Note: the PDK is modified. The flow below ran on ASAP7 with modified .lib files, in which the cells' delays, pin capacitances and power were randomly rescaled. The results are therefore not those of the original ASAP7. The other PDK files (.lef, .gds, wire RC) are unchanged.

File: src/rtl/mips_bus_pkg.sv
// mips_bus_pkg
// Shared types and constants for the CPU data-port bus bridge.
//   bridge_state_t   : bridge FSM states
//   WORD_W / BE_W    : data word and byte-enable widths
//   ERR_READDATA_DEF : value handed to the CPU on an aborted or rejected read
package mips_bus_pkg;

    localparam int WORD_W = 32;
    localparam int BE_W   = 4;

    localparam logic [WORD_W-1:0] ERR_READDATA_DEF = 32'hDEADBEEF;

    typedef enum logic [1:0] {
        IDLE = 2'd0,
        BUSY = 2'd1,
        DONE = 2'd2
    } bridge_state_t;

endpackage

File: src/rtl/data_bus_bridge_if.sv
// data_bus_bridge_if
// Avalon-style word bus with wait-request flow control.
// The same interface type is used on both sides of the bridge:
//   master : address, read, write, writedata, byteenable out; readdata, waitrequest in
//   slave  : the reverse
interface data_bus_bridge_if;
    import mips_bus_pkg::*;

    logic [WORD_W-1:0] address;
    logic              read;
    logic              write;
    logic [WORD_W-1:0] writedata;
    logic [BE_W-1:0]   byteenable;
    logic [WORD_W-1:0] readdata;
    logic              waitrequest;

    modport master (
        output address, read, write, writedata, byteenable,
        input  readdata, waitrequest
    );

    modport slave (
        input  address, read, write, writedata, byteenable,
        output readdata, waitrequest
    );
endinterface

File: src/rtl/bus_timeout_counter.sv
// bus_timeout_counter
// Counts wait-request cycles of the current bus transaction.
//   clk, reset : system clock, async active-high reset
//   i_clear    : synchronous clear (held while no transaction is in flight)
//   i_enable   : count one waited cycle
//   o_expired  : count has reached LIMIT-1; the count saturates there
module bus_timeout_counter #(
    parameter int LIMIT = 1023
) (
    input  logic clk,
    input  logic reset,
    input  logic i_clear,
    input  logic i_enable,
    output logic o_expired
);

    localparam int              CNT_W = $clog2(LIMIT + 1);
    localparam logic [CNT_W-1:0] LAST = CNT_W'(LIMIT - 1);

    logic [CNT_W-1:0] r_count;

    always_ff @(posedge clk or posedge reset) begin
        if (reset) begin
            r_count <= '0;
        end else if (i_clear) begin
            r_count <= '0;
        end else if (i_enable && !o_expired) begin
            r_count <= r_count + 1'b1;
        end
    end

    assign o_expired = (r_count == LAST);

endmodule

File: src/rtl/data_bus_bridge.sv
// data_bus_bridge
// Converts the CPU's combinational-read / single-cycle-write data port into
// registered Avalon-style transactions and stalls the CPU until each completes.
//   clk, reset       : system clock, async active-high reset
//   cpu (slave)      : CPU data port; cpu.waitrequest mirrors the stall
//   mem (master)     : registered bus toward the wait-stated data memory
//   cpu_clock_enable : CPU clock enable, low = stall
//   bus_error        : sticky flag for misaligned, conflicting or timed-out accesses
module data_bus_bridge
    import mips_bus_pkg::*;
#(
    parameter int                TIMEOUT_CYCLES = 1023,
    parameter logic [WORD_W-1:0] ERR_READDATA   = ERR_READDATA_DEF
) (
    input  logic               clk,
    input  logic               reset,
    data_bus_bridge_if.slave   cpu,
    data_bus_bridge_if.master  mem,
    output logic               cpu_clock_enable,
    output logic               bus_error
);

    bridge_state_t     r_state, w_nxt_state;
    logic [WORD_W-1:0] r_mem_address, w_nxt_mem_address;
    logic              r_mem_read, w_nxt_mem_read;
    logic              r_mem_write, w_nxt_mem_write;
    logic [WORD_W-1:0] r_mem_writedata, w_nxt_mem_writedata;
    logic [BE_W-1:0]   r_mem_byteenable, w_nxt_mem_byteenable;
    logic [WORD_W-1:0] r_cpu_readdata, w_nxt_cpu_readdata;
    logic              r_bus_error, w_nxt_bus_error;

    logic w_req;
    logic w_valid_req;
    logic w_expired;

    assign w_req       = cpu.read || cpu.write;
    assign w_valid_req = (cpu.address[1:0] == 2'b00) && (cpu.read != cpu.write);

    bus_timeout_counter #(
        .LIMIT (TIMEOUT_CYCLES)
    ) u_timeout (
        .clk       (clk),
        .reset     (reset),
        .i_clear   (r_state != BUSY),
        .i_enable  ((r_state == BUSY) && mem.waitrequest),
        .o_expired (w_expired)
    );

    always_ff @(posedge clk or posedge reset) begin
        if (reset) begin
            r_state          <= IDLE;
            r_mem_address    <= '0;
            r_mem_read       <= 1'b0;
            r_mem_write      <= 1'b0;
            r_mem_writedata  <= '0;
            r_mem_byteenable <= '0;
            r_cpu_readdata   <= '0;
            r_bus_error      <= 1'b0;
        end else begin
            r_state          <= w_nxt_state;
            r_mem_address    <= w_nxt_mem_address;
            r_mem_read       <= w_nxt_mem_read;
            r_mem_write      <= w_nxt_mem_write;
            r_mem_writedata  <= w_nxt_mem_writedata;
            r_mem_byteenable <= w_nxt_mem_byteenable;
            r_cpu_readdata   <= w_nxt_cpu_readdata;
            r_bus_error      <= w_nxt_bus_error;
        end
    end

    always_comb begin
        w_nxt_state          = r_state;
        w_nxt_mem_address    = r_mem_address;
        w_nxt_mem_read       = r_mem_read;
        w_nxt_mem_write      = r_mem_write;
        w_nxt_mem_writedata  = r_mem_writedata;
        w_nxt_mem_byteenable = r_mem_byteenable;
        w_nxt_cpu_readdata   = r_cpu_readdata;
        w_nxt_bus_error      = r_bus_error;

        case (r_state)
            IDLE: begin
                if (w_req) begin
                    if (w_valid_req) begin
                        w_nxt_mem_address    = cpu.address;
                        w_nxt_mem_writedata  = cpu.writedata;
                        // reads always fetch the full word
                        w_nxt_mem_byteenable = cpu.read ? {BE_W{1'b1}} : cpu.byteenable;
                        w_nxt_mem_read       = cpu.read;
                        w_nxt_mem_write      = cpu.write;
                        w_nxt_state          = BUSY;
                    end else begin
                        w_nxt_bus_error    = 1'b1;
                        w_nxt_cpu_readdata = ERR_READDATA;
                        w_nxt_state        = DONE;
                    end
                end
            end
            BUSY: begin
                if (!mem.waitrequest) begin
                    w_nxt_mem_read  = 1'b0;
                    w_nxt_mem_write = 1'b0;
                    if (r_mem_read) begin
                        w_nxt_cpu_readdata = mem.readdata;
                    end
                    w_nxt_state = DONE;
                end else if (w_expired) begin
                    w_nxt_mem_read     = 1'b0;
                    w_nxt_mem_write    = 1'b0;
                    w_nxt_bus_error    = 1'b1;
                    w_nxt_cpu_readdata = ERR_READDATA;
                    w_nxt_state        = DONE;
                end
            end
            DONE: begin
                // CPU retires on this edge; its request lines still show the old access
                w_nxt_state = IDLE;
            end
            default: begin
                w_nxt_state = IDLE;
            end
        endcase
    end

    assign cpu_clock_enable = !((r_state == IDLE) && w_req) && (r_state != BUSY);

    assign cpu.readdata    = r_cpu_readdata;
    assign cpu.waitrequest = !cpu_clock_enable;

    assign mem.address    = r_mem_address;
    assign mem.read       = r_mem_read;
    assign mem.write      = r_mem_write;
    assign mem.writedata  = r_mem_writedata;
    assign mem.byteenable = r_mem_byteenable;

    assign bus_error = r_bus_error;

endmodule

File: src/flat_wrapper.sv
// flat-port wrapper written by rule: the top's interface ports become plain ports
module data_bus_bridge_flat import mips_bus_pkg::*;
#(
    parameter int                TIMEOUT_CYCLES = 1023,
    parameter logic [WORD_W-1:0] ERR_READDATA   = ERR_READDATA_DEF
)
  (clk, reset, cpu_clock_enable, bus_error, cpu_address, cpu_read, cpu_write, cpu_writedata, cpu_byteenable, cpu_readdata, cpu_waitrequest, mem_address, mem_read, mem_write, mem_writedata, mem_byteenable, mem_readdata, mem_waitrequest);
  data_bus_bridge_if cpu_i ();
  data_bus_bridge_if mem_i ();
  input  logic clk;
  input  logic reset;
  output logic cpu_clock_enable;
  output logic bus_error;
  input wire logic [$bits(cpu_i.address)-1:0] cpu_address;
  input wire logic [$bits(cpu_i.read)-1:0] cpu_read;
  input wire logic [$bits(cpu_i.write)-1:0] cpu_write;
  input wire logic [$bits(cpu_i.writedata)-1:0] cpu_writedata;
  input wire logic [$bits(cpu_i.byteenable)-1:0] cpu_byteenable;
  output wire logic [$bits(cpu_i.readdata)-1:0] cpu_readdata;
  output wire logic [$bits(cpu_i.waitrequest)-1:0] cpu_waitrequest;
  output wire logic [$bits(mem_i.address)-1:0] mem_address;
  output wire logic [$bits(mem_i.read)-1:0] mem_read;
  output wire logic [$bits(mem_i.write)-1:0] mem_write;
  output wire logic [$bits(mem_i.writedata)-1:0] mem_writedata;
  output wire logic [$bits(mem_i.byteenable)-1:0] mem_byteenable;
  input wire logic [$bits(mem_i.readdata)-1:0] mem_readdata;
  input wire logic [$bits(mem_i.waitrequest)-1:0] mem_waitrequest;
  assign cpu_i.address = cpu_address;
  assign cpu_i.read = cpu_read;
  assign cpu_i.write = cpu_write;
  assign cpu_i.writedata = cpu_writedata;
  assign cpu_i.byteenable = cpu_byteenable;
  assign cpu_readdata = cpu_i.readdata;
  assign cpu_waitrequest = cpu_i.waitrequest;
  assign mem_address = mem_i.address;
  assign mem_read = mem_i.read;
  assign mem_write = mem_i.write;
  assign mem_writedata = mem_i.writedata;
  assign mem_byteenable = mem_i.byteenable;
  assign mem_i.readdata = mem_readdata;
  assign mem_i.waitrequest = mem_waitrequest;
  data_bus_bridge #(.TIMEOUT_CYCLES(TIMEOUT_CYCLES), .ERR_READDATA(ERR_READDATA)) u_core (.clk(clk), .reset(reset), .cpu(cpu_i), .mem(mem_i), .cpu_clock_enable(cpu_clock_enable), .bus_error(bus_error));
endmodule
File: config.mk
export PLATFORM = asap7
export DESIGN_NAME = data_bus_bridge_flat
export DESIGN_NICKNAME = d
export VERILOG_FILES = /design/src/rtl/mips_bus_pkg.sv /design/src/rtl/data_bus_bridge_if.sv /design/src/rtl/bus_timeout_counter.sv /design/src/rtl/data_bus_bridge.sv /design/src/flat_wrapper.sv
export SDC_FILE = /design/constraint.sdc
export NUM_CORES = 1
export LEC_CHECK = 0
export ABC_AREA = 1
export BUFFER_PORTS_ARGS = -buffer_cell BUFx2_ASAP7_75t_R
export CORE_ASPECT_RATIO = 1.1
export CORE_MARGIN = 1
export CORE_UTILIZATION = 24
export CORNER = TC
export CTS_CLUSTER_DIAMETER = 40
export DETAILED_ROUTE_END_ITERATION = 16
export PLACE_DENSITY = 0.44
export REMOVE_ABC_BUFFERS = 1
export SYNTH_ARGS = -nofsm -noshare
export SYNTH_HDL_FRONTEND = slang
export SYNTH_HIERARCHICAL = 1
export SYNTH_MINIMUM_KEEP_SIZE = 0
export SYNTH_SLANG_ARGS = --single-unit
export TC_NLDM_LIB_FILES = /design/modified/asap7sc7p5t_AO_RVT_TT_nldm_211120.lib /design/modified/asap7sc7p5t_INVBUF_RVT_TT_nldm_220122.lib /design/modified/asap7sc7p5t_OA_RVT_TT_nldm_211120.lib /design/modified/asap7sc7p5t_SIMPLE_RVT_TT_nldm_211120.lib /design/modified/asap7sc7p5t_SEQ_RVT_TT_nldm_220123.lib
File: constraint.sdc
# times in ps, capacitances in fF
create_clock -name clk -period 445 [get_ports clk]
set_input_delay 22.25 -clock clk [delete_from_list [all_inputs] [get_ports clk]]
set_output_delay 22.25 -clock clk [all_outputs]
set_load 2 [all_outputs]
File: asap7_excerpts/config.mk
# Excerpt of asap7/config.mk
# A value set with ?= is a default, which the design's own settings replace.
export DONT_USE_CELLS          = *x1p*_ASAP7* *xp*_ASAP7*
export DONT_USE_CELLS          += SDF* ICG*
export PLACE_DENSITY ?= 0.60
export MIN_ROUTING_LAYER       ?= M2
export MIN_CLK_ROUTING_LAYER   ?= M4
export MAX_ROUTING_LAYER       ?= M7
File: asap7_excerpts/tech.lef
# Excerpt of asap7/lef/asap7_tech_1x_201209.lef
LAYER M1
  TYPE ROUTING ;
  DIRECTION VERTICAL ;
  PITCH 0.036 ;
  WIDTH 0.018 ;
END M1
LAYER M2
  TYPE ROUTING ;
  DIRECTION HORIZONTAL ;
  WIDTH 0.018 ;
  PITCH 0.045 0.036 ;
END M2
LAYER M3
  TYPE ROUTING ;
  DIRECTION VERTICAL ;
  PITCH 0.036 ;
  WIDTH 0.018 ;
END M3
LAYER M4
  TYPE ROUTING ;
  DIRECTION HORIZONTAL ;
  PITCH 0.048 ;
  WIDTH 0.024 ;
END M4
LAYER M5
  TYPE ROUTING ;
  DIRECTION VERTICAL ;
  PITCH 0.048 ;
  WIDTH 0.024 ;
END M5
LAYER M6
  TYPE ROUTING ;
  DIRECTION HORIZONTAL ;
  PITCH 0.064 ;
  WIDTH 0.032 ;
END M6
LAYER M7
  TYPE ROUTING ;
  DIRECTION VERTICAL ;
  PITCH 0.064 ;
  WIDTH 0.032 ;
  TYPE ROUTING ;
  DIRECTION VERTICAL ;
END M7
# Excerpt of asap7/lef/asap7sc7p5t_28_R_1x_220121a.lef
SITE asap7sc7p5t
  CLASS CORE ;
  SIZE 0.054 BY 0.270 ;
END asap7sc7p5t
File: asap7_excerpts/setRC.tcl
# Excerpt of asap7/setRC.tcl
# kohm/um and fF/um, for estimates until the routed wires are extracted.
set_layer_rc -layer M2 -resistance 4.62311E-02 -capacitance 1.84542E-01
set_layer_rc -layer M3 -resistance 3.63251E-02 -capacitance 1.53955E-01
set_layer_rc -layer M4 -resistance 2.03083E-02 -capacitance 1.89434E-01
set_layer_rc -layer M5 -resistance 1.93005E-02 -capacitance 1.71593E-01
set_layer_rc -layer M6 -resistance 1.18619E-02 -capacitance 1.76146E-01
set_layer_rc -layer M7 -resistance 1.25311E-02 -capacitance 1.47030E-01
set_wire_rc -signal -resistance 3.23151E-02 -capacitance 1.73323E-01
set_wire_rc -clock -resistance 5.13971E-02 -capacitance 1.44549E-01
File: asap7_excerpts/modified/cells.lib
/* modified .lib: these are not the original PDK's values */
/* An excerpt, not the whole library; the values are the modified ones that the flow read. It holds,
   for a selection of cell families, the type with the most total area after synthesis of run 1.
   Some cells of the worst setup path after synthesis of run 1 are included. Delay tables are given
   for some arcs of that path, cut to the rows and columns near its slews and loads. Where several
   tables fit an arc's edges, the slowest sets its delay; tables that set no delay on this path are
   left out. Further tables are examples, with their first few index points only. Units and nominal
   conditions, the same in each file, are given once. Other cells, attributes and tables are
   omitted. */
/* /design/modified/asap7sc7p5t_AO_RVT_TT_nldm_211120.lib (modified) */
library (asap7sc7p5t_AO_RVT_TT_nldm_211120) {
  delay_model : table_lookup;
  capacitive_load_unit (1,ff);
  leakage_power_unit : "1pW";
  time_unit : "1ps";
  voltage_unit : "1V";
  nom_voltage : 0.7;
  lu_table_template (delay_template_7x7_x1) {
    variable_1 : input_net_transition;
    variable_2 : total_output_net_capacitance;
  }
  power_lut_template (power_template_7x7_x1) {
    variable_1 : input_transition_time;
    variable_2 : total_output_net_capacitance;
  }
  cell (AO21x1_ASAP7_75t_R) {
    area : 0.08748;
    leakage_power () {
      value : 66.7332;
    }
    pin (Y) {
      direction : output;
      function : "(A1 * A2) + (B)";
      timing () {
        related_pin : "B";
        timing_sense : positive_unate;
        timing_type : combinational;
        when : "(!A1 * A2)";
        cell_rise (delay_template_7x7_x1) {
          index_1 ("5, 10, 20");
          index_2 ("0.72, 1.44");
          values ( \
            "8.52587, 10.4384", \
            "9.61905, 11.5353", \
            "11.4595, 13.3815" \
          );
        }
      }
      internal_power () {
        related_pin : "B";
        when : "(!A1 * !A2)";
        rise_power (power_template_7x7_x1) {
          index_1 ("5, 10, 20");
          index_2 ("0.72, 1.44");
          values ( \
            "0.0667075, 0.0693832", \
            "0.0639619, 0.0664864", \
            "0.0612718, 0.0633994" \
          );
        }
      }
    }
    pin (A1) {
      direction : input;
      capacitance : 0.539344;
    }
    pin (A2) {
      direction : input;
      capacitance : 0.552919;
    }
    pin (B) {
      direction : input;
      capacitance : 0.553615;
    }
  }
}
/* /design/modified/asap7sc7p5t_INVBUF_RVT_TT_nldm_220122.lib (modified) */
library (asap7sc7p5t_INVBUF_RVT_TT_nldm_211120) {
  lu_table_template (delay_template_7x7_x1) {
    variable_1 : input_net_transition;
    variable_2 : total_output_net_capacitance;
  }
  power_lut_template (power_template_7x7_x1) {
    variable_1 : input_transition_time;
    variable_2 : total_output_net_capacitance;
  }
  cell (BUFx2_ASAP7_75t_R) {
    area : 0.0729;
    leakage_power () {
      value : 60.0274;
    }
    pin (Y) {
      direction : output;
      function : "A";
    }
    pin (A) {
      direction : input;
      capacitance : 0.427423;
    }
  }
  cell (BUFx4f_ASAP7_75t_R) {
    area : 0.11664;
    pin (Y) {
      direction : output;
      function : "A";
      timing () {
        related_pin : "A";
        timing_sense : positive_unate;
        timing_type : combinational;
        cell_rise (delay_template_7x7_x1) {
          index_1 ("5, 10");
          index_2 ("5.76, 11.52");
          values ( \
            "13.6069, 17.7756", \
            "14.812, 18.9856" \
          );
        }
      }
    }
    pin (A) {
      direction : input;
      capacitance : 0.803352;
    }
  }
  cell (INVx1_ASAP7_75t_R) {
    area : 0.04374;
    leakage_power () {
      value : 25.5794;
    }
    pin (Y) {
      direction : output;
      function : "!A";
      timing () {
        related_pin : "A";
        timing_sense : negative_unate;
        timing_type : combinational;
        cell_rise (delay_template_7x7_x1) {
          index_1 ("5, 10, 20");
          index_2 ("0.72, 1.44, 2.88");
          values ( \
            "5.87108, 8.36506, 13.2392", \
            "7.39446, 9.87351, 14.716", \
            "9.85422, 12.9783, 17.9899" \
          );
        }
      }
      internal_power () {
        related_pin : "A";
        rise_power (power_template_7x7_x1) {
          index_1 ("5, 10");
          index_2 ("0.72, 1.44, 2.88");
          values ( \
            "0.0765929, 0.0785969, 0.0799508", \
            "0.0732293, 0.0751199, 0.0756989" \
          );
        }
      }
    }
    pin (A) {
      direction : input;
      capacitance : 0.68812;
    }
  }
}
/* /design/modified/asap7sc7p5t_SIMPLE_RVT_TT_nldm_211120.lib (modified) */
library (asap7sc7p5t_SIMPLE_RVT_TT_nldm_211120) {
  lu_table_template (delay_template_7x7_x1) {
    variable_1 : input_net_transition;
    variable_2 : total_output_net_capacitance;
  }
  cell (AND3x1_ASAP7_75t_R) {
    area : 0.08748;
    leakage_power () {
      value : 52.3952;
    }
    pin (Y) {
      direction : output;
      function : "(A * B * C)";
      timing () {
        related_pin : "A";
        timing_sense : positive_unate;
        timing_type : combinational;
        cell_rise (delay_template_7x7_x1) {
          index_1 ("5, 10");
          index_2 ("0.72, 1.44, 2.88");
          values ( \
            "16.6464, 19.5211, 24.4372", \
            "17.6312, 20.5418, 25.4015" \
          );
        }
      }
    }
    pin (A) {
      direction : input;
      capacitance : 0.454111;
    }
    pin (B) {
      direction : input;
      capacitance : 0.425822;
    }
    pin (C) {
      direction : input;
      capacitance : 0.425263;
    }
  }
  cell (NAND2x1_ASAP7_75t_R) {
    area : 0.08748;
    leakage_power () {
      value : 70.2513;
    }
    pin (Y) {
      direction : output;
      function : "(!A) + (!B)";
      timing () {
        related_pin : "B";
        timing_sense : negative_unate;
        timing_type : combinational;
        cell_rise (delay_template_7x7_x1) {
          index_1 ("10, 20, 40");
          index_2 ("0.72, 1.44, 2.88");
          values ( \
            "7.21502, 9.34971, 13.52", \
            "9.44896, 11.9137, 16.0826", \
            "12.6209, 15.9837, 21.2192" \
          );
        }
      }
    }
    pin (A) {
      direction : input;
      capacitance : 0.92087;
    }
    pin (B) {
      direction : input;
      capacitance : 0.921008;
    }
  }
  cell (NOR3x1_ASAP7_75t_R) {
    area : 0.16038;
    leakage_power () {
      value : 72.1382;
    }
    pin (Y) {
      direction : output;
      function : "(!A * !B * !C)";
      timing () {
        related_pin : "A";
        timing_sense : negative_unate;
        timing_type : combinational;
        cell_fall (delay_template_7x7_x1) {
          index_1 ("10, 20, 40");
          index_2 ("1.44, 2.88");
          values ( \
            "7.51005, 10.4149", \
            "9.50744, 12.4515", \
            "12.4151, 16.2325" \
          );
        }
      }
    }
    pin (A) {
      direction : input;
      capacitance : 1.26321;
    }
    pin (B) {
      direction : input;
      capacitance : 1.22708;
    }
    pin (C) {
      direction : input;
      capacitance : 1.18579;
    }
  }
  cell (TIEHIx1_ASAP7_75t_R) {
    area : 0.04374;
    leakage_power () {
      value : 0.438416;
    }
    pin (H) {
      direction : output;
      function : "1";
    }
  }
  cell (XOR2x2_ASAP7_75t_R) {
    area : 0.16038;
    leakage_power () {
      value : 172.292;
    }
    pin (Y) {
      direction : output;
      function : "(A * !B) + (!A * B)";
      timing () {
        related_pin : "A";
        timing_sense : positive_unate;
        timing_type : combinational;
        when : "!B";
        cell_rise (delay_template_7x7_x1) {
          index_1 ("5, 10, 20");
          index_2 ("1.44, 2.88, 5.76");
          values ( \
            "13.2145, 15.4556, 19.2965", \
            "13.9065, 16.1461, 19.9869", \
            "15.1896, 17.4187, 21.2462" \
          );
        }
      }
    }
    pin (A) {
      direction : input;
      capacitance : 0.84717;
    }
    pin (B) {
      direction : input;
      capacitance : 0.894269;
    }
  }
}
/* /design/modified/asap7sc7p5t_SEQ_RVT_TT_nldm_220123.lib (modified) */
library (asap7sc7p5t_SEQ_RVT_TT_nldm_220123) {
  lu_table_template (delay_template_7x7) {
    variable_1 : input_net_transition;
    variable_2 : total_output_net_capacitance;
  }
  power_lut_template (passive_power_template_7x1) {
    variable_1 : input_transition_time;
  }
  cell (DFFASRHQNx1_ASAP7_75t_R) {
    area : 0.37908;
    leakage_power () {
      value : 253.928;
    }
    pin (QN) {
      direction : output;
      function : "IQN";
      timing () {
        related_pin : "CLK";
        timing_sense : non_unate;
        timing_type : rising_edge;
        cell_rise (delay_template_7x7) {
          index_1 ("5, 10");
          index_2 ("1.44, 2.88");
          values ( \
            "36.7072, 42.251", \
            "37.8271, 43.3748" \
          );
        }
      }
    }
    pin (CLK) {
      direction : input;
      capacitance : 0.546221;
      internal_power () {
        when : "(!D * !RESETN * !SETN * !QN)";
        rise_power (passive_power_template_7x1) {
          index_1 ("5, 10");
          values ( \
            "0.18424, 0.182235" \
          );
        }
      }
    }
    pin (D) {
      direction : input;
      capacitance : 0.662781;
    }
    pin (RESETN) {
      direction : input;
      capacitance : 0.872952;
    }
    pin (SETN) {
      direction : input;
      capacitance : 1.27375;
    }
    ff (IQN,IQNN) {
      clear : "!SETN";
      clocked_on : "CLK";
      next_state : "!D";
      preset : "!RESETN";
    }
  }
}
Results with the modified .lib:
# Word level (Yosys, flattened, before mapping)
# Cells that the tools add are included.
dict set report totals {
  register_bits 115
  latchBits 0
  ram_bits 0
  rom_bits 0
  inputBits 105
  wordCells 66
  mem_count 0
}
dict set report classes {
  addsub 1
  n_mul 0
  n_div 0
  order_cmp 0
  n_eq_ne 11
  shifts 0
  mux 27
  n_bitwise 0
  reduce_logical 18
}
# cell count
set op_table {}
lappend op_table {{32-bit two-way mux} 5}
lappend op_table {{32-bit case mux with 2 select lines} 1}
lappend op_table {{10-bit two-way mux} 2}
lappend op_table {{10-bit by 1-bit adder with 10-bit output (second input constant)} 1}
lappend op_table {{10-bit equality test (second input constant)} 1}
lappend op_table {{1-bit two-way mux} 10}
lappend op_table {{5-bit AND reduction} 2}
lappend op_table {{2-bit two-way mux} 4}
lappend op_table {{2-bit by 1-bit != test with 1-bit output (second input constant)} 3}
lappend op_table {{2-bit != test (second input constant)} 3}
lappend op_table {{1-bit case mux with 2 select lines} 3}
lappend op_table {{1-bit logical AND} 5}
lappend op_table {{2-bit zero test} 2}
lappend op_table {{4-bit two-way mux} 1}
lappend op_table {{2-bit case mux with 2 select lines} 1}
lappend op_table {{4-bit AND reduction} 1}
lappend op_table {{2-bit nonzero test} 2}
lappend op_table {{1-bit zero test} 3}
lappend op_table {{3-bit by 2-bit != test with 1-bit output (second input constant)} 1}
lappend op_table {{3-bit != test (second input constant)} 1}
lappend op_table {{3-bit AND reduction} 1}
lappend op_table {{2-bit by 1-bit equality test with 1-bit output (second input constant)} 1}
lappend op_table {{2-bit AND reduction} 1}
lappend op_table {{1-bit logical OR} 1}
lappend op_table {{1-bit != test} 1}

# Depth between registers and ports, before layout
# Gate-level depths: netlist of run 1.
dict set report depth {
  word_depth 5
  depth_mapped 12
  ltp_nobuf 10
}

# By module
# Netlist of run 1, hierarchy kept.
# mod n_inst cells_per_inst area_per_inst_um2 seq_area_each_um2
set modules_own_cells {}
lappend modules_own_cells {data_bus_bridge 1 581 81.123 39.803}
lappend modules_own_cells {bus_timeout_counter 1 86 12.087 3.791}

# Worst setup path after synthesis of run 1
# No wires, ideal clock.
dict set report synth_path {
  kind {register to register}
  start {register u_core.u_timeout.r_count[2]}
  end {register u_core.r_cpu_readdata[10] (netlist: u_core/cpu.readdata[10])}
  setup_ps 11.9
  arrival_time_ps 160.7
  setup_slack_ps 272.4
  path_stages_with_launch 12
  period_less_slack_ps 172.6
  cell_sequence {DFFASRHQNx1 -> NOR2x1 -> NAND2x1 -> NOR3x2 -> INVx1 -> NAND2x1 -> NOR2x2 -> AO21x1 -> BUFx4f -> BUFx6f -> NOR3x1 -> NOR2x2}
}
dict set report synth_between {
  elab_chain_cells 3
}
# item line_no
set synth_rtl {}
lappend synth_rtl {{start: declaration} bus_timeout_counter.sv:20} ;# logic [CNT_W-1:0] r_count;
lappend synth_rtl {{start signal: assignment} bus_timeout_counter.sv:28} ;# r_count <= r_count + 1'b1;
lappend synth_rtl {{10-bit equality test} bus_timeout_counter.sv:32} ;# assign o_expired = (r_count == LAST);
lappend synth_rtl {{named net u_core.w_expired} data_bus_bridge.sv:34} ;# logic w_expired;
lappend synth_rtl {{3-bit != test (no source line)} n/a}
lappend synth_rtl {{5-bit AND reduction (no source line)} n/a}
lappend synth_rtl {{end signal: assignment} data_bus_bridge.sv:66} ;# r_cpu_readdata <= w_nxt_cpu_readdata;
lappend synth_rtl {{end: declaration} data_bus_bridge.sv:29} ;# logic [WORD_W-1:0] r_cpu_readdata, w_nxt_cpu_readdata;
# The timed path passes the listed nets, and every way through them passes these cells.
# A chain may end at the register's enable or synchronous reset.

# Final worst setup path of run 1
dict set report layout_path {
  start {register u_core.r_state[1]}
  end {register u_core.r_cpu_readdata[18] (netlist: u_core/cpu.readdata[18])}
}
dict set report layout_between {
  elab_chain_cells 3
  word_cells_on_any_way 9
  classes_between {5 x eq/ne; 1 x mux; 3 x reduce/logical}
}
# item line_no
set layout_rtl {}
lappend layout_rtl {{start: declaration} data_bus_bridge.sv:23} ;# bridge_state_t r_state, w_nxt_state;
lappend layout_rtl {{start signal: assignment} data_bus_bridge.sv:60} ;# r_state <= w_nxt_state;
lappend layout_rtl {{2-bit by 1-bit equality test with 1-bit output or 2-bit zero test (tied branches)} data_bus_bridge.sv:81} ;# case (r_state)
lappend layout_rtl {{3-bit != test (no source line), or another cell as far along} n/a}
lappend layout_rtl {{5-bit AND reduction (no source line)} n/a}
# Parallel ways exist; a longest one is shown, timed or not.

# Use of the excerpt's cells after synthesis of run 1
# cell count area_um2
set synth_cells_by_type {}
lappend synth_cells_by_type {DFFASRHQNx1 115 43.594}
lappend synth_cells_by_type {AO21x1 75 6.561}
lappend synth_cells_by_type {INVx1 148 6.474}
lappend synth_cells_by_type {NOR3x1 39 6.255}
lappend synth_cells_by_type {AND3x1 63 5.511}
lappend synth_cells_by_type {NAND2x1 34 2.974}
lappend synth_cells_by_type {BUFx2 23 1.677}
lappend synth_cells_by_type {BUFx4f 3 0.350}
lappend synth_cells_by_type {XOR2x2 2 0.321}
lappend synth_cells_by_type {TIEHIx1 2 0.087}
lappend synth_cells_by_type {{other types (16)} 163 19.406}
lappend synth_cells_by_type {{all cells} 667 93.210}

# Slew, load and delay along the worst setup path after synthesis of run 1
# No wires, ideal clock.
dict set report synth_path_start {
  kind {register to register}
  launch_clock_arrival_ps 0.0
}
# cell pins edge_in_out input_slew_ps fanout load_cap_fF cell_delay_ps out_arrival_ps
set synth_arcs {}
lappend synth_arcs {DFFASRHQNx1 CLK->QN rise->rise 0.0 3 2.88 41.1 41.1}
lappend synth_arcs {NOR2x1 A->Y rise->fall 25.5 3 2.50 12.9 54.0}
lappend synth_arcs {NAND2x1 B->Y fall->rise 14.8 1 2.20 12.8 66.7}
lappend synth_arcs {NOR3x2 C->Y rise->fall 18.6 3 3.58 12.0 78.8}
lappend synth_arcs {INVx1 A->Y fall->rise 14.1 1 0.92 9.2 87.9}
lappend synth_arcs {NAND2x1 B->Y rise->fall 10.6 1 1.96 8.5 96.4}
lappend synth_arcs {NOR2x2 B->Y fall->rise 11.3 3 2.57 7.5 103.9}
lappend synth_arcs {AO21x1 B->Y rise->rise 9.7 1 0.80 9.8 113.7}
lappend synth_arcs {BUFx4f A->Y rise->rise 7.3 6 6.67 14.8 128.5}
lappend synth_arcs {BUFx6f A->Y rise->rise 12.9 10 12.63 17.1 145.6}
lappend synth_arcs {NOR3x1 A->Y rise->fall 15.7 1 1.96 9.7 155.3}
lappend synth_arcs {NOR2x2 B->Y fall->rise 14.1 1 0.66 5.4 160.7}
dict set report synth_path_end {
  arrival_time_ps 160.7
  required_time_ps 433.1
  setup_slack_ps 272.4
}

Results with the modified .lib:
==> impl_metrics.toml, run 1 <==
[floorplan]
fp.dieH_um = 22.7
dieArea_um2 = 471
initial_core_util = 0.242
die_w_um = 20.8
core_area_um2 = 385
io_pins = 210
rows = 76

[clock_tree]
tritoncts_num_sinks = 115
cts_buffer_depth = 2
tritoncts = "done"
cts_buffers = 17
cts_root_buf = "BUFx4"
h-tree-depth = 4
cts_resized = 0
clkLatencyLatePin_ps = 53
clk_pin_slew_ps = 10

[detailed_routing]
dr.pass1.iters = 3
routed_wl_um = 2430
ant_nets = 0
drc = 0
via_count = 7155
wl_per_cell_um = 1.92
first_iter_violations = 140
vias_per_cell = 5.67

[logic_synthesis]
synth_top_cell_by_area = "DFFASRHQNx1"
synth_area_leaders = "DFFASRHQNx1, AO21x1, INVx1"
synth_top_area_share = 0.468
synthCells = 667
yosysUniqueCellTypes = 26
async_reset_ff_frac = 1.00
avgSynthCellArea_um2 = 0.140
ys.flop_type = "DFFASRHQNx1"
ys_ff_latch = 115
ys_warn_count = 34
seq_area_frac_synth = 0.468
synth_area_um2 = 93.2
synth_most_common_cell = "INVx1"
synth_common_cells = "INVx1, DFFASRHQNx1, AO21x1, AND3x1, AOI21x1"

[placed_design]
hpwlAfterDp_um = 1660
globalplace.congestion = 0.532
port_buffers = 209

[grt]
grt_pass1_wl_um = 3690
grt_max_degree = 68
gr-total-overflow = 0
grt_pass1_vias = 6734
grt_usage = 0.0637

[timing]
fmax_mhz = 3710
finalSetupViolations = 0
hold_viol = 0
fin_setup_tns_ps = 0
fin_skew_ps = 4.00
slew-limit-headroom = 0.290
rsz0062_at_grt = "false"
tightest_slew_ps = 227
period_needed_ps = 270
drv_slew = 0
fin_crit_sh = 0.606

[critical_path]
cp-end-kind = "register"
cp_max_fo = 64
reg2reg_slack_ps = 175
path_class = "register to register"
required_ps = 484
start_kind = "register"
arrival_ps = 308

[run]
drv_cap = 0

[final_layout]
finish.utilization = 0.336
drive_above_1_share = 0.392
fillers = 1919
fin_nets = 1205
num_antenna_cells = 0
syn_to_final_growth_pct = 38.8

[power_and_ir_drop]
vdd_drop_max_mv = 2.27
powerDensity_nw_per_um2 = 8070
total_leakage_power_nw = 56.4

[status]
status = "finished, final reports clean"

[min_path]
hp-class = "primary input to register"
[sequential cells by signal, summed over array words and instances (netlist names)]
signal	count
u_core/bus_error	1
u_core/cpu.readdata	32
u_core/mem.address	32
u_core/mem.byteenable	4
u_core/mem.read	1
u_core/mem.write	1
u_core/mem.writedata	32
u_core/r_state	2
u_core/u_timeout/r_count	10
[what timing repair did]
item,in CTS,in global routing
hold endpoints to repair,110,10
hold buffers,114,10
setup buffers,0,0
[placed cells by master, fill, tap and decap left out, drive strengths merged]
master	instances
AO21	76
NAND3	4
AND3	63
AND2	9
AO31	1
NAND2	39
NOR2	71
AOI21	47
INV	161
BUF	368
DFFASRHQN	115
XOR2	2
TIEHI	115
NOR3	40
[where the power goes]
part | switching (mW) | total, mW | internal [mW]
registers | 0.0322 | 0.317 | 0.284
logic | 0.298 | 0.432 | 0.134
clock network | 0.147 | 0.296 | 0.148
[kinds of logic (layout without fill, tap and decap cells)]
kind of cell	count (synthesis)	in the layout	synth area share
AO/OA/AOI/OAI	124	124	0.133
XOR/XNOR	2	2	0.00344
buffers and inverters	198	529	0.121
flip-flops	115	115	0.468
other	2	115	0.000939
AND/OR/NAND/NOR	226	226	0.275
[metrics by stage]
step | hold WS, ps | setup WS, ps | power [mW] | cells | area [µm²]
6_report | 3.33 | 175 | 1.04 | 1263 | 129
2_1_floorplan | 31.3 | 132 | 0.599 | 737 | 93.9
5_1_grt | 0.0414 | 165 | 1.10 | 1263 | 129
3_3_place_gp | 37.3 | 174 | 0.742 | 1108 | 115
4_1_cts | 0.0187 | 176 | 1.06 | 1253 | 129
3_5_place_dp | 37.1 | 171 | 0.745 | 1109 | 115
[worst paths after layout]
kind | start | end | depth (start not counted)
worst max register to register | u_core/r_state[1] | u_core/cpu.readdata[18] | 7
worst min register to register | u_core/mem.address[0] | u_core/mem.address[0] | 1
min in group asynchronous | reset | u_core/u_timeout/r_count[6] | 3
worst min-delay path | cpu_address[11] | u_core/mem.address[11] | 4
worst max-delay path | u_core/r_state[1] | u_core/cpu.readdata[18] | 7
max in group asynchronous | reset | u_core/mem.address[17] | 4
[worst max-delay path, cell delays in order (launching register included)]
cell	delay (ps)
DFFASRHQNx1	53
NAND2x1	11
NOR2x1	10
BUFx3	43
AO21x1	46
BUFx3	48
NOR3x1	20
NOR2x2	7
[layout make-up]
cell class | count | area (µm²) | share of cell area
Multi-Input combinational cell | 352 | 38.3 | 0.296
Inverter | 155 | 7.00 | 0.0541
Clock buffer | 24 | 4.94 | 0.0382
Tie cell | 115 | 5.03 | 0.0389
Timing Repair Buffer | 344 | 25.5 | 0.197
Tap cell | 152 | 4.43 | 0.0343
Clock inverter | 6 | 0.525 | 0.00406
Sequential cell | 115 | 43.6 | 0.337
[per-layer routing]
metal  vias to the layer above  track usage  routed length, µm
M1                        2790            -                  -
M2                        3923        0.147               1040
M3                         344        0.117               1090
M4                          98       0.0261                212
M5                           0       0.0238                 91
M6                           0            0                  0
M7                           -            0                  0
(Power assumes the default switching activity.)
==> run 2, diff against run 1 <==
--- a/config.mk
+++ b/config.mk
@@ -5,7 +5,7 @@
 export SDC_FILE = /design/constraint.sdc
 export NUM_CORES = 1
 export LEC_CHECK = 0
-export ABC_AREA = 1
+export ABC_AREA = 0
 export BUFFER_PORTS_ARGS = -buffer_cell BUFx2_ASAP7_75t_R
 export CORE_ASPECT_RATIO = 1.1
 export CORE_MARGIN = 1
@@ -13,7 +13,7 @@
 export CORNER = TC
 export CTS_CLUSTER_DIAMETER = 40
 export DETAILED_ROUTE_END_ITERATION = 16
-export PLACE_DENSITY = 0.44
+export PLACE_DENSITY = 0.45
 export REMOVE_ABC_BUFFERS = 1
 export SYNTH_ARGS = -nofsm -noshare
 export SYNTH_HDL_FRONTEND = slang
==> constraint.sdc (replaced) <==
# times in ps, capacitances in fF
create_clock -name clk -period 260 [get_ports clk]
set_input_delay 13 -clock clk [delete_from_list [all_inputs] [get_ports clk]]
set_output_delay 13 -clock clk [all_outputs]
set_load 2 [all_outputs]
Results with the modified .lib:
==> impl_metrics.toml, run 2 <==
[status]
status = "finished, violations left"
failed_checks = "hold timing, setup timing"

[floorplan]
dieArea_um2 = 395
initial_core_util = 0.243
core_area_um2 = 316
rows = 69
io_pins = 210
fp.dieH_um = 20.7
die_w_um = 19.0

[final_layout]
final_common_cell = "BUFx2"
syn_to_final_growth_pct = 55.7
drive_above_1_share = 0.599
fin_nets = 1138
fillers = 1628
instances_no_fill = 1184
finish.utilization = 0.378
final_cell_area_um2 = 119
layout_common_cells = "BUFx2, DFFASRHQNx1, TIEHIx1, INVx1, OA21x2"
num_antenna_cells = 0

[critical_path]
path_class = "register to register"
required_ps = 307
arrival_ps = 337
cpLargestDelayFamily = "simple AND/OR/NAND/NOR gates"
reg2regPathDepth = 10
timing.critical_path.buf_inv = 3
start_kind = "register"
slowest_stage = "OR4x2"
cp-end-kind = "register"
reg2reg_slack_ps = -30
path_cells = "OR4x2 -> OR3x1 -> OR2x2 -> INVx1 -> INVx1 -> AND4x2 -> OR4x2 -> BUFx6f -> OR3x1 -> OA21x2"
worstReg2RegEnd = "u_core/cpu.readdata[12]"
cp_max_fo = 26
reg2reg_from = "u_core/u_timeout/r_count[5]"
critical_path.max_stage_delay_ps = 48

[logic_synthesis]
synthSimpleGateAreaFrac = 0.162
synth_adder_area_share = 0
synthCells = 524
async_reset_ff_frac = 1.00
synth_compound_area_frac = 0.157
yosysUniqueCellTypes = 29
ys.flop_type = "DFFASRHQNx1"
synth_area_leaders = "DFFASRHQNx1, OA21x2, OR2x2"
synth_area_um2 = 76.6
synth_top_area_share = 0.569
synth_most_common_cell = "DFFASRHQNx1"
ys_warn_count = 34
synth_comb_area_leader = "simple AND/OR/NAND/NOR gates"
synth_common_cells = "DFFASRHQNx1, INVx1, OA21x2, OR2x2, OR3x1"
synth_xor_area_frac = 0.00837
synth_top_cell_by_area = "DFFASRHQNx1"
seq_area_frac_synth = 0.569
ys_ff_latch = 115
avgSynthCellArea_um2 = 0.146

[detailed_routing]
via_count = 6358
dr.pass1.iters = 4
drc = 0
routed_wl_um = 2010
vias_per_cell = 5.37
first_iter_violations = 86
wl_per_cell_um = 1.69
ant_nets = 0

[clock_tree]
tritoncts = "done"
cts_buffer_depth = 2
clkLatencyLatePin_ps = 53
cts_root_buf = "BUFx4"
h-tree-depth = 4
tritoncts_num_sinks = 115
cts_buffers = 17
cts_resized = 0
clk_pin_slew_ps = 10

[timing]
drv_slew = 0
tightest_slew_ps = 108
rsz0062_at_grt = "true"
whs_ps = -0.0856
slew-limit-headroom = 0.663
fmax_mhz = 3450
fin_skew_ps = 4.90
finalSetupViolations = 32
period_needed_ps = 290
hold_viol = 2
worst_slack_ps = -30.2
fin_crit_sh = 1.12

[grt]
grt_pass1_vias = 6241
grt_max_degree = 47
grt_usage = 0.0631
grt_pass1_wl_um = 3140
gr-total-overflow = 0

[power_and_ir_drop]
p_switching_mw = 0.731
switching_share = 0.398
vdd_drop_max_mv = 3.57
power.total_mw = 1.83
power_frac_seq = 0.310
p_int_mw = 1.10
pwr-share-clk = 0.291
combPwrFrac = 0.399
powerDensity_nw_per_um2 = 15400
total_leakage_power_nw = 56.4

[run]
drv_cap = 0

[placed_design]
post-place-ws_ps = -27.0
port_buffers = 209
hpwlAfterDp_um = 1420
globalplace.congestion = 0.534
placed_cells = 977
dpl-instance-area_um2 = 101

[min_path]
hp-class = "primary input to async pin"
## run 2: cell count changes after synthesis, moves of 38 or more
cell,previous run,this run
AND3x1,63,8
AO21x1,75,10
AOI21x1,47,1
NOR3x1,39,1
OA21x2,0,101
OR2x2,0,66
## run 2: cell type report
cell class	instances	area, µm²	share of cell area
Clock inverter	9	0.773	0.00648
Multi-Input combinational cell	260	25.1	0.210
Timing Repair Buffer	409	30.5	0.256
Sequential cell	115	43.6	0.365
Clock buffer	23	5.18	0.0434
Tap cell	138	4.02	0.0337
Tie cell	115	5.03	0.0422
Inverter	115	5.09	0.0426
## run 2: per-stage QoR
stage          setup TNS [ps]  hold slack [ps]
2_1_floorplan           -7110             19.0
3_5_place_dp             -800             34.3
3_3_place_gp             -769             33.9
5_1_grt                 -1085             1.11
4_1_cts                  -903           0.0704
6_report                 -863          -0.0856
## run 2: metal layers
metal / routed length, µm / global-route usage
M7: 0 / 0
M6: 0 / 0
M5: 79 / 0.0210
M4: 185 / 0.0312
M3: 905 / 0.118
M2: 836 / 0.141
## run 2: repair_timing
item | CTS | global route
hold buffers | 174 | 1
pin swaps | 0 | 3
setup endpoints to repair | 32 | 32
hold endpoints to repair | 139 | 1
setup buffers | 0 | 0
## run 2: worst max-delay path by stage
stage                                startpoint  cells past startpoint                 endpoint  slack, ps
floorplan           u_core/u_timeout/r_count[5]                      9   u_core/cpu.readdata[0]        -51
CTS                 u_core/u_timeout/r_count[5]                     10  u_core/cpu.readdata[12]        -31
finish              u_core/u_timeout/r_count[5]                     10  u_core/cpu.readdata[12]        -30
global route        u_core/u_timeout/r_count[5]                     10  u_core/cpu.readdata[23]        -38
detailed placement  u_core/u_timeout/r_count[5]                     10  u_core/cpu.readdata[21]        -27
global placement    u_core/u_timeout/r_count[8]                     10  u_core/cpu.readdata[21]        -25
## run 2: power by group through the flow
stage               sequential (mW)  clock, mW  combinational, mW
floorplan                     0.571          0              0.478
global placement              0.573          0              0.710
detailed placement            0.574          0              0.709
CTS                           0.569      0.545              0.745
global route                  0.576      0.563              0.784
finish                        0.569      0.533              0.733
## run 2: cells by family after synthesis
logic type | count (synthesis)
DFF | 115
AOI/OAI and AO/OA | 118
buffers and inverters | 147
and+or+nand+nor | 138
other | 2
xor gates and xnor gates | 4
## run 2: tightest hold or removal path, delay by kind of cell
| kind | cells | cell delay, ps |
|---|---|---|
| buffers and inverters | 3 | 59 |
==> run 3, diff against run 2 <==
--- a/config.mk
+++ b/config.mk
@@ -5,15 +5,15 @@
 export SDC_FILE = /design/constraint.sdc
 export NUM_CORES = 1
 export LEC_CHECK = 0
-export ABC_AREA = 0
+export ABC_AREA = 1
 export BUFFER_PORTS_ARGS = -buffer_cell BUFx2_ASAP7_75t_R
 export CORE_ASPECT_RATIO = 1.1
-export CORE_MARGIN = 1
+export CORE_MARGIN = 1.5
 export CORE_UTILIZATION = 24
 export CORNER = TC
 export CTS_CLUSTER_DIAMETER = 40
 export DETAILED_ROUTE_END_ITERATION = 16
-export PLACE_DENSITY = 0.45
+export PLACE_DENSITY = 0.44
 export REMOVE_ABC_BUFFERS = 1
 export SYNTH_ARGS = -nofsm -noshare
 export SYNTH_HDL_FRONTEND = slang
Results with the modified .lib:
==> impl_metrics.toml, run 3 (synthesis results as in run 1) <==
[status]
status = "finished, final reports clean"

[detailed_routing]
routed_wl_um = 2590
via_count = 7664
wl_per_cell_um = 1.89
vias_per_cell = 5.58
drc = 0
dr.pass1.iters = 4
first_iter_violations = 122
ant_nets = 0

[final_layout]
fin_nets = 1314
syn_to_final_growth_pct = 47.9
drive_above_1_share = 0.448
layout_common_cells = "BUFx2, INVx1, DFFASRHQNx1, TIEHIx1, AO21x1"
finish.utilization = 0.358
final_cell_area_um2 = 138
final_common_cell = "BUFx2"
fillers = 1989
num_antenna_cells = 0

[clock_tree]
cts_setup_buffers = 0
tritoncts = "done"
cts_root_buf = "BUFx4"
clk_pin_slew_ps = 12
cts_buffer_depth = 2
h-tree-depth = 4
tritoncts_num_sinks = 115
cts_buffers = 17
clkLatencyLatePin_ps = 52

[critical_path]
start_kind = "register"
required_ps = 299
cp-end-kind = "register"
slowest_stage = "DFFASRHQNx1"
path_cells = "INVx6 -> NAND3x2 -> NOR3x2 -> INVx1 -> NAND2x1 -> NOR2x2 -> AO21x1 -> BUFx6f -> NOR3x1 -> NOR2x2"
path_class = "register to register"
arrival_ps = 260
crit_top_cell = "NOR2x2"
cp_max_fo = 33
critical_path.max_stage_delay_ps = 60

[floorplan]
core_area_um2 = 385
fp.dieH_um = 23.7
initial_core_util = 0.242
rows = 76
die_w_um = 21.8
io_pins = 210
dieArea_um2 = 516

[placed_design]
dpl-instance-area_um2 = 116
port_buffers = 209
globalplace.congestion = 0.537
hpwlAfterDp_um = 1820

[power_and_ir_drop]
switching_share = 0.460
pwr-share-clk = 0.286
p_int_mw = 0.987
combPwrFrac = 0.418
p_switching_mw = 0.842
total_leakage_power_nw = 60.4
powerDensity_nw_per_um2 = 13300
power_frac_seq = 0.297
vdd_drop_max_mv = 3.31

[timing]
rsz0062_at_grt = "false"
period_needed_ps = 221
finalSetupViolations = 0
fmax_mhz = 4530
fin_crit_sh = 0.849
slew-limit-headroom = 0.678
drv_slew = 0
tightest_slew_ps = 103
fin_skew_ps = 3.18
hold_viol = 0

[grt]
gr-total-overflow = 0
grt_usage = 0.0616
grt_pass1_wl_um = 4000
grt_max_degree = 44
grt_pass1_vias = 7155

[run]
drv_cap = 0

[min_path]
hp-class = "primary input to register"
-- run 3: timing repair --
item	in CTS	in global routing
gates resized for setup	0	0
hold buffers	209	18
endpoints found under the setup margin	0	0
hold endpoints to repair	138	18
-- run 3: critical path, delay by kind of cell, from the launching register on --
kind	cells	cell delay, ps
simple gates	6	67
flops	1	60
compound gates	1	11
buf+inv	3	39
-- run 3: worst paths after layout --
check,slack (ps),startpoint,endpoint,cells past startpoint
worst max-delay path,39,u_core/u_timeout/r_count[4],u_core/cpu.readdata[1],10
worst max register to register,39,u_core/u_timeout/r_count[4],u_core/cpu.readdata[1],10
worst min-delay path,5,cpu_address[26],u_core/mem.address[26],5
min in group asynchronous,10,reset,u_core/mem.byteenable[1],4
max in group asynchronous,182,reset,u_core/mem.writedata[26],5
worst min register to register,36,u_core/mem.address[0],u_core/mem.address[0],1
-- run 3: metrics by stage --
stage          hold WS [ps]  total power [mW]  setup TNS [ps]  cells  setup slack [ps]
2_1_floorplan          22.0              1.03           -6299    737             -53.0
3_3_place_gp           37.0              1.28               0   1115              54.3
3_5_place_dp           36.9              1.28               0   1115              51.2
4_1_cts               0.482              1.85               0   1356              48.7
5_1_grt              0.0352              1.92               0   1374              30.2
6_report               4.56              1.83               0   1374              39.2
-- run 3: power by group through the flow --
| stage | registers (mW) | logic [mW] | clock network [mW] |
|---|---|---|---|
| final | 0.543 | 0.764 | 0.523 |
| after floorplan | 0.545 | 0.481 | 0 |
| after detailed placement | 0.549 | 0.732 | 0 |
| after global placement | 0.547 | 0.733 | 0 |
| after CTS | 0.543 | 0.773 | 0.537 |
| after global routing | 0.550 | 0.817 | 0.556 |
-- run 3: layout make-up --
| type | count | area (µm²) | area share |
|---|---|---|---|
| flip-flops and latches | 115 | 43.6 | 0.316 |
| multi-input cells | 352 | 38.3 | 0.278 |
| repair buffers | 453 | 33.8 | 0.245 |
| inverters | 155 | 7.00 | 0.0508 |
| tie cells | 115 | 5.03 | 0.0365 |
| clock buffers | 23 | 4.88 | 0.0354 |
| well taps | 152 | 4.43 | 0.0322 |
| clock inverters | 9 | 0.816 | 0.00592 |
-- run 3: layer usage --
metal  up-vias  wire length (µm)  global-route usage
M6           0                 0                   0
M3         394              1170               0.114
M4          98               262              0.0327
M7           -                 0                   0
M5           0                98              0.0191
M2        4162              1060               0.138
M1        3010                 -                   -
